## src/rtl/step_dir_generator.sv

```systemverilog
// Step/dir pulse source: turns one move command into timed step pulses with
// dir setup, minimum high/low widths, abort at safe points and position tracking.
module step_dir_generator #(
    parameter int DIR_SETUP_CYCLES = 4,
    parameter int STEP_HIGH_CYCLES = 4,
    parameter int COUNT_W          = 32,
    parameter int PERIOD_W         = 32
) (
    input  logic                CLK,
    input  logic                reset,
    input  logic                move_valid,
    output logic                move_ready,
    input  logic                move_dir,
    input  logic [COUNT_W-1:0]  move_steps,
    input  logic [PERIOD_W-1:0] move_period,
    input  logic                abort,
    output logic                step,
    output logic                dir,
    output logic                busy,
    output logic                done,
    output logic                aborted,
    output logic [COUNT_W-1:0]  steps_remaining,
    output logic [COUNT_W-1:0]  position
);

    typedef enum logic [2:0] {
        IDLE,
        SETUP,
        HIGH,
        LOW,
        FINISH
    } state_t;

    localparam logic [PERIOD_W-1:0] SETUP_LOAD = PERIOD_W'(DIR_SETUP_CYCLES - 1);
    localparam logic [PERIOD_W-1:0] HIGH_LOAD  = PERIOD_W'(STEP_HIGH_CYCLES - 1);
    localparam logic [PERIOD_W-1:0] HIGH_LEN   = PERIOD_W'(STEP_HIGH_CYCLES);

    state_t              r_state;
    state_t              w_stateNext;
    logic [PERIOD_W-1:0] r_period;
    logic [PERIOD_W-1:0] r_count;
    logic [PERIOD_W-1:0] w_lowLen;
    logic                r_abortPend;
    logic                w_abortExit;

    always_ff @(posedge CLK) begin
        if (reset) begin
            r_state <= IDLE;
        end else begin
            r_state <= w_stateNext;
        end
    end

    // An abort seen during HIGH is remembered so the pulse always finishes at full width.
    always_comb begin
        w_stateNext = r_state;
        w_abortExit = 1'b0;
        w_lowLen    = (r_period > HIGH_LEN) ? (r_period - HIGH_LEN) : PERIOD_W'(1);
        case (r_state)
            IDLE: begin
                if (move_valid) begin
                    w_stateNext = (move_steps != '0) ? SETUP : FINISH;
                end
            end
            SETUP: begin
                if (abort) begin
                    w_stateNext = FINISH;
                    w_abortExit = 1'b1;
                end else if (r_count == '0) begin
                    w_stateNext = HIGH;
                end
            end
            HIGH: begin
                if (r_count == '0) begin
                    if (abort || r_abortPend) begin
                        w_stateNext = FINISH;
                        w_abortExit = 1'b1;
                    end else begin
                        w_stateNext = LOW;
                    end
                end
            end
            LOW: begin
                if (abort) begin
                    w_stateNext = FINISH;
                    w_abortExit = 1'b1;
                end else if (r_count == '0) begin
                    w_stateNext = (steps_remaining != '0) ? HIGH : FINISH;
                end
            end
            FINISH: begin
                w_stateNext = IDLE;
            end
            default: begin
                w_stateNext = IDLE;
            end
        endcase
    end

    always_ff @(posedge CLK) begin
        if (reset) begin
            move_ready      <= 1'b1;
            step            <= 1'b0;
            dir             <= 1'b0;
            busy            <= 1'b0;
            done            <= 1'b0;
            aborted         <= 1'b0;
            steps_remaining <= '0;
            position        <= '0;
            r_period        <= '0;
            r_count         <= '0;
            r_abortPend     <= 1'b0;
        end else begin
            move_ready <= (w_stateNext == IDLE);
            step       <= (w_stateNext == HIGH);
            busy       <= (w_stateNext == SETUP) || (w_stateNext == HIGH) || (w_stateNext == LOW);
            done       <= (w_stateNext == FINISH);
            aborted    <= w_abortExit;

            if (r_state == IDLE) begin
                if (move_valid) begin
                    steps_remaining <= move_steps;
                    r_abortPend     <= 1'b0;
                    if (move_steps != '0) begin
                        dir      <= move_dir;
                        r_period <= move_period;
                        r_count  <= SETUP_LOAD;
                    end
                end
            end else begin
                if (r_state == HIGH && abort) begin
                    r_abortPend <= 1'b1;
                end
                // Position and remaining count move on the rising edge of each pulse.
                if (w_stateNext != r_state) begin
                    case (w_stateNext)
                        HIGH: begin
                            r_count         <= HIGH_LOAD;
                            position        <= dir ? (position + COUNT_W'(1)) : (position - COUNT_W'(1));
                            steps_remaining <= steps_remaining - COUNT_W'(1);
                        end
                        LOW: begin
                            r_count <= w_lowLen - PERIOD_W'(1);
                        end
                        default: begin
                        end
                    endcase
                end else if (r_count != '0) begin
                    r_count <= r_count - PERIOD_W'(1);
                end
            end
        end
    end

endmodule

```

## config.mk

```make
export PLATFORM = ihp-sg13g2
export DESIGN_NAME = step_dir_generator
export DESIGN_NICKNAME = d
export VERILOG_FILES = /design/src/rtl/step_dir_generator.sv
export SDC_FILE = /design/constraint.sdc
export NUM_CORES = 1
export LEC_CHECK = 0
export ABC_AREA = 1
export BUFFER_PORTS_ARGS = -buffer_cell sg13g2_buf_2
export CORE_MARGIN = 22
export CORE_UTILIZATION = 55
export DETAILED_ROUTE_END_ITERATION = 16
export HOLD_SLACK_MARGIN = 0.15
export PLACE_DENSITY = 0.77
export SYNTH_ARGS = -nofsm -noshare
export SYNTH_HDL_FRONTEND = slang
export SYNTH_SLANG_ARGS = --single-unit
```

## constraint.sdc

```tcl
create_clock -name CLK -period 3.1 [get_ports CLK]
set_input_delay 0.465 -clock CLK [delete_from_list [all_inputs] [get_ports CLK]]
set_output_delay 0.465 -clock CLK [all_outputs]
set_load 0.05 [all_outputs]
```

Word-level counts from Yosys, hierarchy flattened. Index checks and enable logic that the tools add are counted.

Flip-flop bits (word level): 138. Latch bits: 0. Bits in writable memories: 0. ROM bits: 0. Word-level logic and storage cells: 80. Memories: 0.

$add $sub $neg: 6. Multipliers: 0. Div/mod/pow operators: 0. $lt $le $gt $ge: 1. Eq/ne operators: 11. Shift-type cells: 0. Multiplexer cells: 29. Bitwise operators: 1. Reductions and logical operators: 20.

Operator list (count): $mux W32 (11); $sub A32 B1 Y32 const B (4); $reduce_bool A32 Y1 (3); $pmux W32 S2 (1); $add A32 B1 Y32 const B (1); $gt A32 B3 Y1 const B (1); $logic_not A32 Y1 (1); $sub A32 B3 Y32 const B (1); $mux W3 (9); $eq A3 B2 Y1 const B (4); $pmux W3 S4 (1); $reduce_and A3 Y1 (3); $eq A3 B1 Y1 const B (2); $logic_not A3 Y1 (2); $mux W1 (6); $reduce_bool A2 Y1 (3); $ne A4 B4 Y1 const B (1); $reduce_and A4 Y1 (1); $eq A3 B3 Y1 const B (1); $logic_or A1 B1 Y1 (3); $ne A3 B3 Y1 (1); $reduce_bool A3 Y1 (1); $ne A2 B1 Y1 const B (1); $ne A2 B2 Y1 const B (1); other kinds (5) (5).

Depth between registers and ports, before layout. Gate-level depths: netlist of run 1.

Word-level depth: 9. Mapped depth: 30.

Worst setup path after synthesis of run 1. Ideal clock, no wire load.

Kind: reg2reg. From: reg steps_remaining[0]. To: reg steps_remaining[16]. Arrival: 2578 ps. Data required time: 2968 ps. Slack: 390 ps. Stages on the path, launching flop included: 29. Path buffers: 2. Clock period less this slack: 2710 ps. Path through: dfrbpq_1 -> nor2_2 -> nand2_2 -> nor2_2 -> nand2b_2 -> nor2_2 -> nand2b_2 -> nor2_2 -> nand2b_2 -> nor2_2 -> nand2_2 -> nor2_2 -> nand2_2 -> nor2_2 -> nand2_2 -> nor3_2 -> nand3_1 -> nor2_2 -> nand2_2 -> o21ai_1 -> nand2_2 -> nand2_2 -> inv_1 -> o21ai_1 -> buf_8 -> nand2_2 -> buf_8 -> nand2b_2 -> a21oi_2.

Word-level cells in the longest chain between the ends: 8. Elaborated cells between the ends (all ways): 14.

Ends and longest elaborated chain: from (decl) (RTL line 22) `output logic [COUNT_W-1:0] steps_remaining,`; from (signal assigned) (RTL line 122) `steps_remaining <= move_steps;`; from (signal assigned) (RTL line 140) `steps_remaining <= steps_remaining - COUNT_W'(1);`; $reduce_bool A32 Y1 (RTL line 88) `w_stateNext = (steps_remaining != '0) ? HIGH : FINISH;`; $mux W3 (RTL line 88); $mux W3 (RTL line 87) `end else if (r_count == '0) begin`; $mux W3 (RTL line 84) `if (abort) begin`; $pmux W3 S4 (RTL line 59) `case (r_state)`; $ne A3 B3 Y1 / $eq A3 B2 Y1 (equally long branches) (RTL line 135, 136); $reduce_bool A2 Y1 (no source line); $reduce_and A3 Y1 (no source line).

Several ways; a longest one is shown, not always the timed one. The select of a mux whose other input is x is not followed. A chain may end at the register's enable or synchronous reset.

Final worst setup path of run 1.
From: reg steps_remaining[0]. To: reg steps_remaining[28].

Same word-level chain as after synthesis.

==> results of run 1 <==
-- metrics by stage --
stage / area, sq um / setup TNS [ns]
floorplan: 19120 / 0
global placement: 20480 / 0
detailed placement: 20480 / 0
CTS: 22040 / 0
global route: 22430 / -0.9401
finish: 22430 / 0
-- kinds of logic after synthesis --
logic type,after synthesis,synth area share [%]
AOI/OAI and AO/OA,349,18.48
xor gates and xnor gates,97,7.764
buffers and inverters,250,9.045
DFF,137,37.01
other,1,0.04002
and+or+nand+nor,578,27.66
-- cell usage in the layout, fill, tap and decap left out, drive strengths merged, types with 29 or more instances in the layout --
master and instances:
buf 328, a21oi 216, inv 191, nand2 190, nor2 162, tiehi 137
dfrbpq 137, o21ai 131, xnor2 83, nand3 70, nand2b 51, nor3 29
-- what timing repair did --
item	4_1_cts	5_1_grt
setup buffers	1	39
endpoints found under the setup margin	1	95
pin swaps	1	16
gates resized for setup	0	28
-- sequential cells by signal (all words and copies together) (netlist names) --
name / flops
r_period: 32
steps_remaining: 32
r_count: 32
dir: 1
aborted: 1
r_abortPend: 1
position: 32
r_state: 3
step: 1
move_ready: 1
busy: 1
-- layer usage --
layer | vias up | wire length [um]
Metal1 | 5342 | -
Metal2 | 4222 | 19840
Metal3 | 188 | 16620
Metal4 | 0 | 1066
Metal5 | - | 0
-- critical path: cells and delay by family (launching register included) --
family          cells  cell delay (ns)
compound gates      3             0.31
flops               1             0.21
simple gates       21             1.89
buf+inv             4             0.39
-- worst max-delay path by stage --
stage          slack [ns]                          endpoint
3_3_place_gp         0.19   steps_remaining[0]$_SDFFE_PP0P_
2_1_floorplan        0.39  steps_remaining[16]$_SDFFE_PP0P_
6_report             0.15  steps_remaining[28]$_SDFFE_PP0P_
5_1_grt             -0.06  steps_remaining[22]$_SDFFE_PP0P_
4_1_cts              0.01  steps_remaining[12]$_SDFFE_PP0P_
3_5_place_dp         0.03  steps_remaining[12]$_SDFFE_PP0P_
-- layout make-up --
type | count | area, sq um | area share [%]
tie cells | 137 | 994.3 | 4.433
inverters | 182 | 992.5 | 4.424
multi-input cells | 1024 | 9798 | 43.68
clock buffers | 49 | 1504 | 6.706
repair buffers | 279 | 2377 | 10.60
flip-flops and latches | 137 | 6717 | 29.94
clock inverters | 9 | 48.99 | 0.2184
-- power by group --
part | internal, W | switching, W
logic | 0.000541 | 0.000828
registers | 0.00259 | 0.0000852
clock network | 0.00154 | 0.000646
==> run summary, run 1 <==
Status = finished, violations left
Fmax = 338.9 MHz
Final setup vio count = 0
Least-Margin Pin Slew = 0.5140 ns
Vias = 9752
Share of post-route cells with drive strength above 1 = 17.45%
Setup CP Type = register to register
Metal2 Track Usage GR = 23.71%
Final period util = 95.18%
Normalized max-slew margin = 79.50%
Arr. time, crit path = 3.19 ns
Global-route wire length before repair = 59310 um
Hold Crit Class = input pin to register
Mapped cell area = 18130 sq um
Max-fanout violation count = 1
CTS Buf Count = 49
R2r setup slk = 0.15 ns
Max-slew violations = 0
Total global routing overflow = 0
Peak VDD IR = 6.032 mV
Largest net degree at the start of global routing = 17
Hpwl dp = 29210 um
Drt total wl = 37530 um
Final total power = 0.006222 W
Initial antenna violation count = 0
CTS clk-pin slew, worst paths = 0.02 ns
Sink Count = 137
CP Data Required Time = 3.34 ns
Post-Synthesis Cells = 1412
Post-Place Cells = 1719
Post-layout util = 69.59%
Most frequent CP cell = nor2_2
Most common cell in the synthesized netlist = a21oi_1
Drt initial violations = 419
Core area = 32230 sq um
Post-Layout Cell Count = 1817
Yosys top cell by area = dfrbpq_1
CTS tree = built
Metal3 Usage GRT = 15.71%
Reg2reg end = steps_remaining[28]$_SDFFE_PP0P_
Vias in the first global route = 9685
Root buf cell = buf_8
Leak Pwr = 733.5 nW
Synth Register Bits = 137
Setup Skew = 0.006726 ns
Area Growth Syn to Fin = 23.69%
Worst skew pair latency = 0.37 ns
Sequential share of the synthesized area = 37.01%
CP Launch Point = steps_remaining[0]$_SDFFE_PP0P_
# Taps = 0
Setup WS pre-CTS = 0.03351 ns
FF-to-FF path depth = 28
Synth Warn # = 1
Crit. End Element = register
Worst Hold Slack = 0.2625 ns
Startpoint Class = register
Max Buffers Root-to-Sink = 3
Largest fanout on the critical path = 7
Drt wl/cell = 20.66 um
Ranking of synthesized cells by area = dfrbpq_1 (37%), a21oi_1 (9.2%), nand2_1 (7.0%)
Via/cell ratio = 5.367
DRT Pass-1 Iters = 4
Hold Path Sink = r_period[15]$_SDFFE_PP0P_
GR Util Metal4 = 0.07788%
Initial core utilization = 56.26%
Final worst-path setup slack = 0.1494 ns
Filler instances = 1655
ANT nets after route = 0
Reg-to-reg startpoint = steps_remaining[0]$_SDFFE_PP0P_
Max incr delay on CP = 0.21 ns
GR peak layer = Metal2
Share of the synthesized area in the top cell type = 37.01%
Netlist cell types = 30
Io pins = 139
Violated checks = max-fanout violations
Fin crit period = 2.951 ns
Final hold violations = 0
Final GP Congestion = 0.5708
Final #Nets = 1879
Worst hold path depth = 3
Pwr Density = 277.4 nW/um^2
Top post-synthesis cells by count = a21oi_1 (184), inv_1 (181), nand2_1 (175)
# H-tree levels = 5
Critical path's slowest cell = dfrbpq_2
Die width = 225.6 um
Port Buffer Count = 138
Most used DFF post-synth = dfrbpq_1
Antenna cells = 0
Hold buffer count at CTS = 0
Die H = 225.6 um
Die area = 50890 sq um
Max cap viols = 0
Avg Inst Size Synth = 12.84 sq um
Hold Crit Start = move_period[15]
DRC viols = 0
GR Util All Layers = 9.657%
FP Rows = 47
No activity file was read; power rests on OpenSTA's default activity.
==> run 2, diff against run 1 <==
--- a/config.mk
+++ b/config.mk
@@ -8,10 +8,9 @@
 export ABC_AREA = 1
 export BUFFER_PORTS_ARGS = -buffer_cell sg13g2_buf_2
 export CORE_MARGIN = 22
-export CORE_UTILIZATION = 55
+export CORE_UTILIZATION = 60
 export DETAILED_ROUTE_END_ITERATION = 16
-export HOLD_SLACK_MARGIN = 0.15
-export PLACE_DENSITY = 0.77
+export PLACE_DENSITY = 0.83
 export SYNTH_ARGS = -nofsm -noshare
 export SYNTH_HDL_FRONTEND = slang
 export SYNTH_SLANG_ARGS = --single-unit
==> run 2 against run 1 <==
The run ends with max-fanout violations, negative setup slack unresolved; setup slack got worse by 0.26 ns; largest cell class unchanged; critical path type unchanged; final cell count up 1.1%; critical path depth is 6 higher; routed wire length up 3.6%; sequential cell count stayed put; total power increased by 1.6%.
==> run summary, run 2 (same netlist as run 1, synthesis figures left out) <==
Status = finished, violations left
Violated checks = max-fanout violations, negative setup slack
Via/cell ratio = 5.572
Seq pwr share = 42.3%
Least-Margin Pin Slew = 0.5055 ns
Global-route wire length before repair = 59840 um
# H-tree levels = 5
Normalized max-slew margin = 79.84%
Switching pwr = 0.001617 W
Io pins = 139
P_int = 0.004702 W
FP Rows = 45
Most frequent cells in the layout = inv_1 (190), a21oi_1 (183), nand2_1 (170)
GR Util All Layers = 10.44%
Hpwl dp = 28890 um
Top Family by Delay on Critical Path = simple AND/OR/NAND/NOR gates
Antenna cells = 0
Port Buffer Count = 138
Final #Nets = 1899
Largest net degree at the start of global routing = 17
# Taps = 0
Switching Share = 25.59%
CTS tree = built
Arr. time, crit path = 3.44 ns
Initial core utilization = 61.36%
Reg-to-reg startpoint = r_count[0]$_SDFFE_PP0P_
Max-slew violations = 0
DRC viols = 0
Max incr delay on CP = 0.20 ns
Worst Hold Slack = 0.2539 ns
Fmax = 311.9 MHz
Peak VDD IR = 5.414 mV
Final GP Congestion = 0.5795
Die area = 47460 sq um
Final setup vio count = 2
Crit. End Element = register
Setup CP Type = register to register
Final worst-path setup slack = -0.1057 ns
Final total power = 0.006320 W
Share of post-route cells with drive strength above 1 = 17.53%
ANT nets after route = 0
DRT Pass-1 Iters = 5
Max-fanout violation count = 1
Vias in the first global route = 9848
R2r setup slk = -0.11 ns
Drt initial violations = 609
FF-to-FF path depth = 34
Vias = 10240
Most frequent CP cell = buf_1
Die H = 217.9 um
Critical path's slowest cell = dfrbpq_2
Commonest non-fill, non-tap cell in the layout = inv_1
Worst path buffer plus inverter count = 16
Drt wl/cell = 21.16 um
Setup WS pre-CTS = 0.05044 ns
Startpoint Class = register
CTS clk-pin slew, worst paths = 0.03 ns
Max Buffers Root-to-Sink = 3
Hold Crit Class = input pin to register
Max cap viols = 0
Gate power share = 23.0%
Final period util = 103.4%
Pwr Density = 279.9 nW/um^2
Clock power share = 34.7%
CP Data Required Time = 3.34 ns
Reg2reg end = r_count[29]$_SDFFE_PP0P_
Leak Pwr = 582.7 nW
Worst hold path depth = 3
Root buf cell = buf_8
Core area = 29560 sq um
Sink Count = 137
Filler instances = 1343
CTS Buf Count = 49
Fin crit period = 3.206 ns
Largest fanout on the critical path = 4
Area Growth Syn to Fin = 24.50%
Drt total wl = 38870 um
Final hold violations = 0
Hold Crit Start = move_period[15]
Hold Path Sink = r_period[15]$_SDFFE_PP0P_
Initial antenna violation count = 0
Worst skew pair latency = 0.38 ns
Setup Skew = 0.01879 ns
Die width = 217.9 um
Total global routing overflow = 0
[run 2: cell types whose count changed in the layout (fill, tap and decap cells not counted), moves of 2 or more]
cell / change
nor2_1: -2
nor2_2: +2
buf_8: -2
buf_1: +21
buf_4: +2
[run 2: timing repair]
item                                   in CTS  in global routing
pin swaps                                   1                 23
setup buffers                               1                 62
setup endpoints to repair                   7                 98
resized for setup                           0                 30
hold buffers                                0                  0
endpoints found under the hold margin       0                  0
gates cloned                                0                  0
[run 2: final cells by class]
class,count,area (sq um),area share (%)
clock buffers,49,1504,6.662
tie cells,137,994.3,4.404
clock inverters,9,48.99,0.2170
inverters,182,992.5,4.396
flip-flops and latches,137,6719,29.76
multi-input cells,1024,9818,43.48
repair buffers,299,2502,11.08
[run 2: worst max path at each step]
| stage | startpoint | to | slack (ns) | cells past startpoint |
|---|---|---|---|---|
| final | r_count[0]$_SDFFE_PP0P_ | r_count[29]$_SDFFE_PP0P_ | -0.11 | 34 |
| after global routing | r_count[0]$_SDFFE_PP0P_ | r_count[29]$_SDFFE_PP0P_ | -0.34 | 34 |
| after CTS | r_count[0]$_SDFFE_PP0P_ | steps_remaining[19]$_SDFFE_PP0P_ | 0.05 | 28 |
| after detailed placement | r_count[0]$_SDFFE_PP0P_ | steps_remaining[7]$_SDFFE_PP0P_ | 0.05 | 25 |
| after global placement | r_count[0]$_SDFFE_PP0P_ | steps_remaining[22]$_SDFFE_PP0P_ | 0.21 | 25 |
| after floorplan | steps_remaining[0]$_SDFFE_PP0P_ | steps_remaining[16]$_SDFFE_PP0P_ | 0.39 | 28 |
[run 2: power by group through the flow]
| stage | clock network, W | registers, W | logic, W |
|---|---|---|---|
| 4_1_cts | 0.00221 | 0.00267 | 0.00129 |
| 6_report | 0.00219 | 0.00267 | 0.00145 |
| 2_1_floorplan | 0 | 0.00276 | 0.000918 |
| 3_3_place_gp | 0 | 0.00268 | 0.00124 |
| 5_1_grt | 0.00230 | 0.00269 | 0.00159 |
| 3_5_place_dp | 0 | 0.00269 | 0.00127 |
[run 2: through the flow]
stage                     TNS (ns)  cell area [sq um]  util, %  std cells
final                      -0.1069              22580    76.39       1837
after global routing        -11.19              22580    76.39       1837
after CTS                        0              22030    74.54       1776
after detailed placement         0              20460    69.23       1717
after global placement           0              20460    69.23       1717
after floorplan                  0              19120        -       1548
[run 2: metal layers]
metal | vias up | share of wire, % | wire [um] | track usage [%]
Metal2 | 4539 | 53 | 20480 | 26.78
Metal5 | - | 0 | 0 | 0
Metal1 | 5372 | - | - | -
Metal3 | 325 | 42 | 16200 | 16.02
Metal4 | 0 | 5.6 | 2188 | 0.1861
[run 2: tightest hold or removal path, cell delays in order]
cell,delay [ns]
buf_2,0.06
inv_1,0.03
a21oi_1,0.05
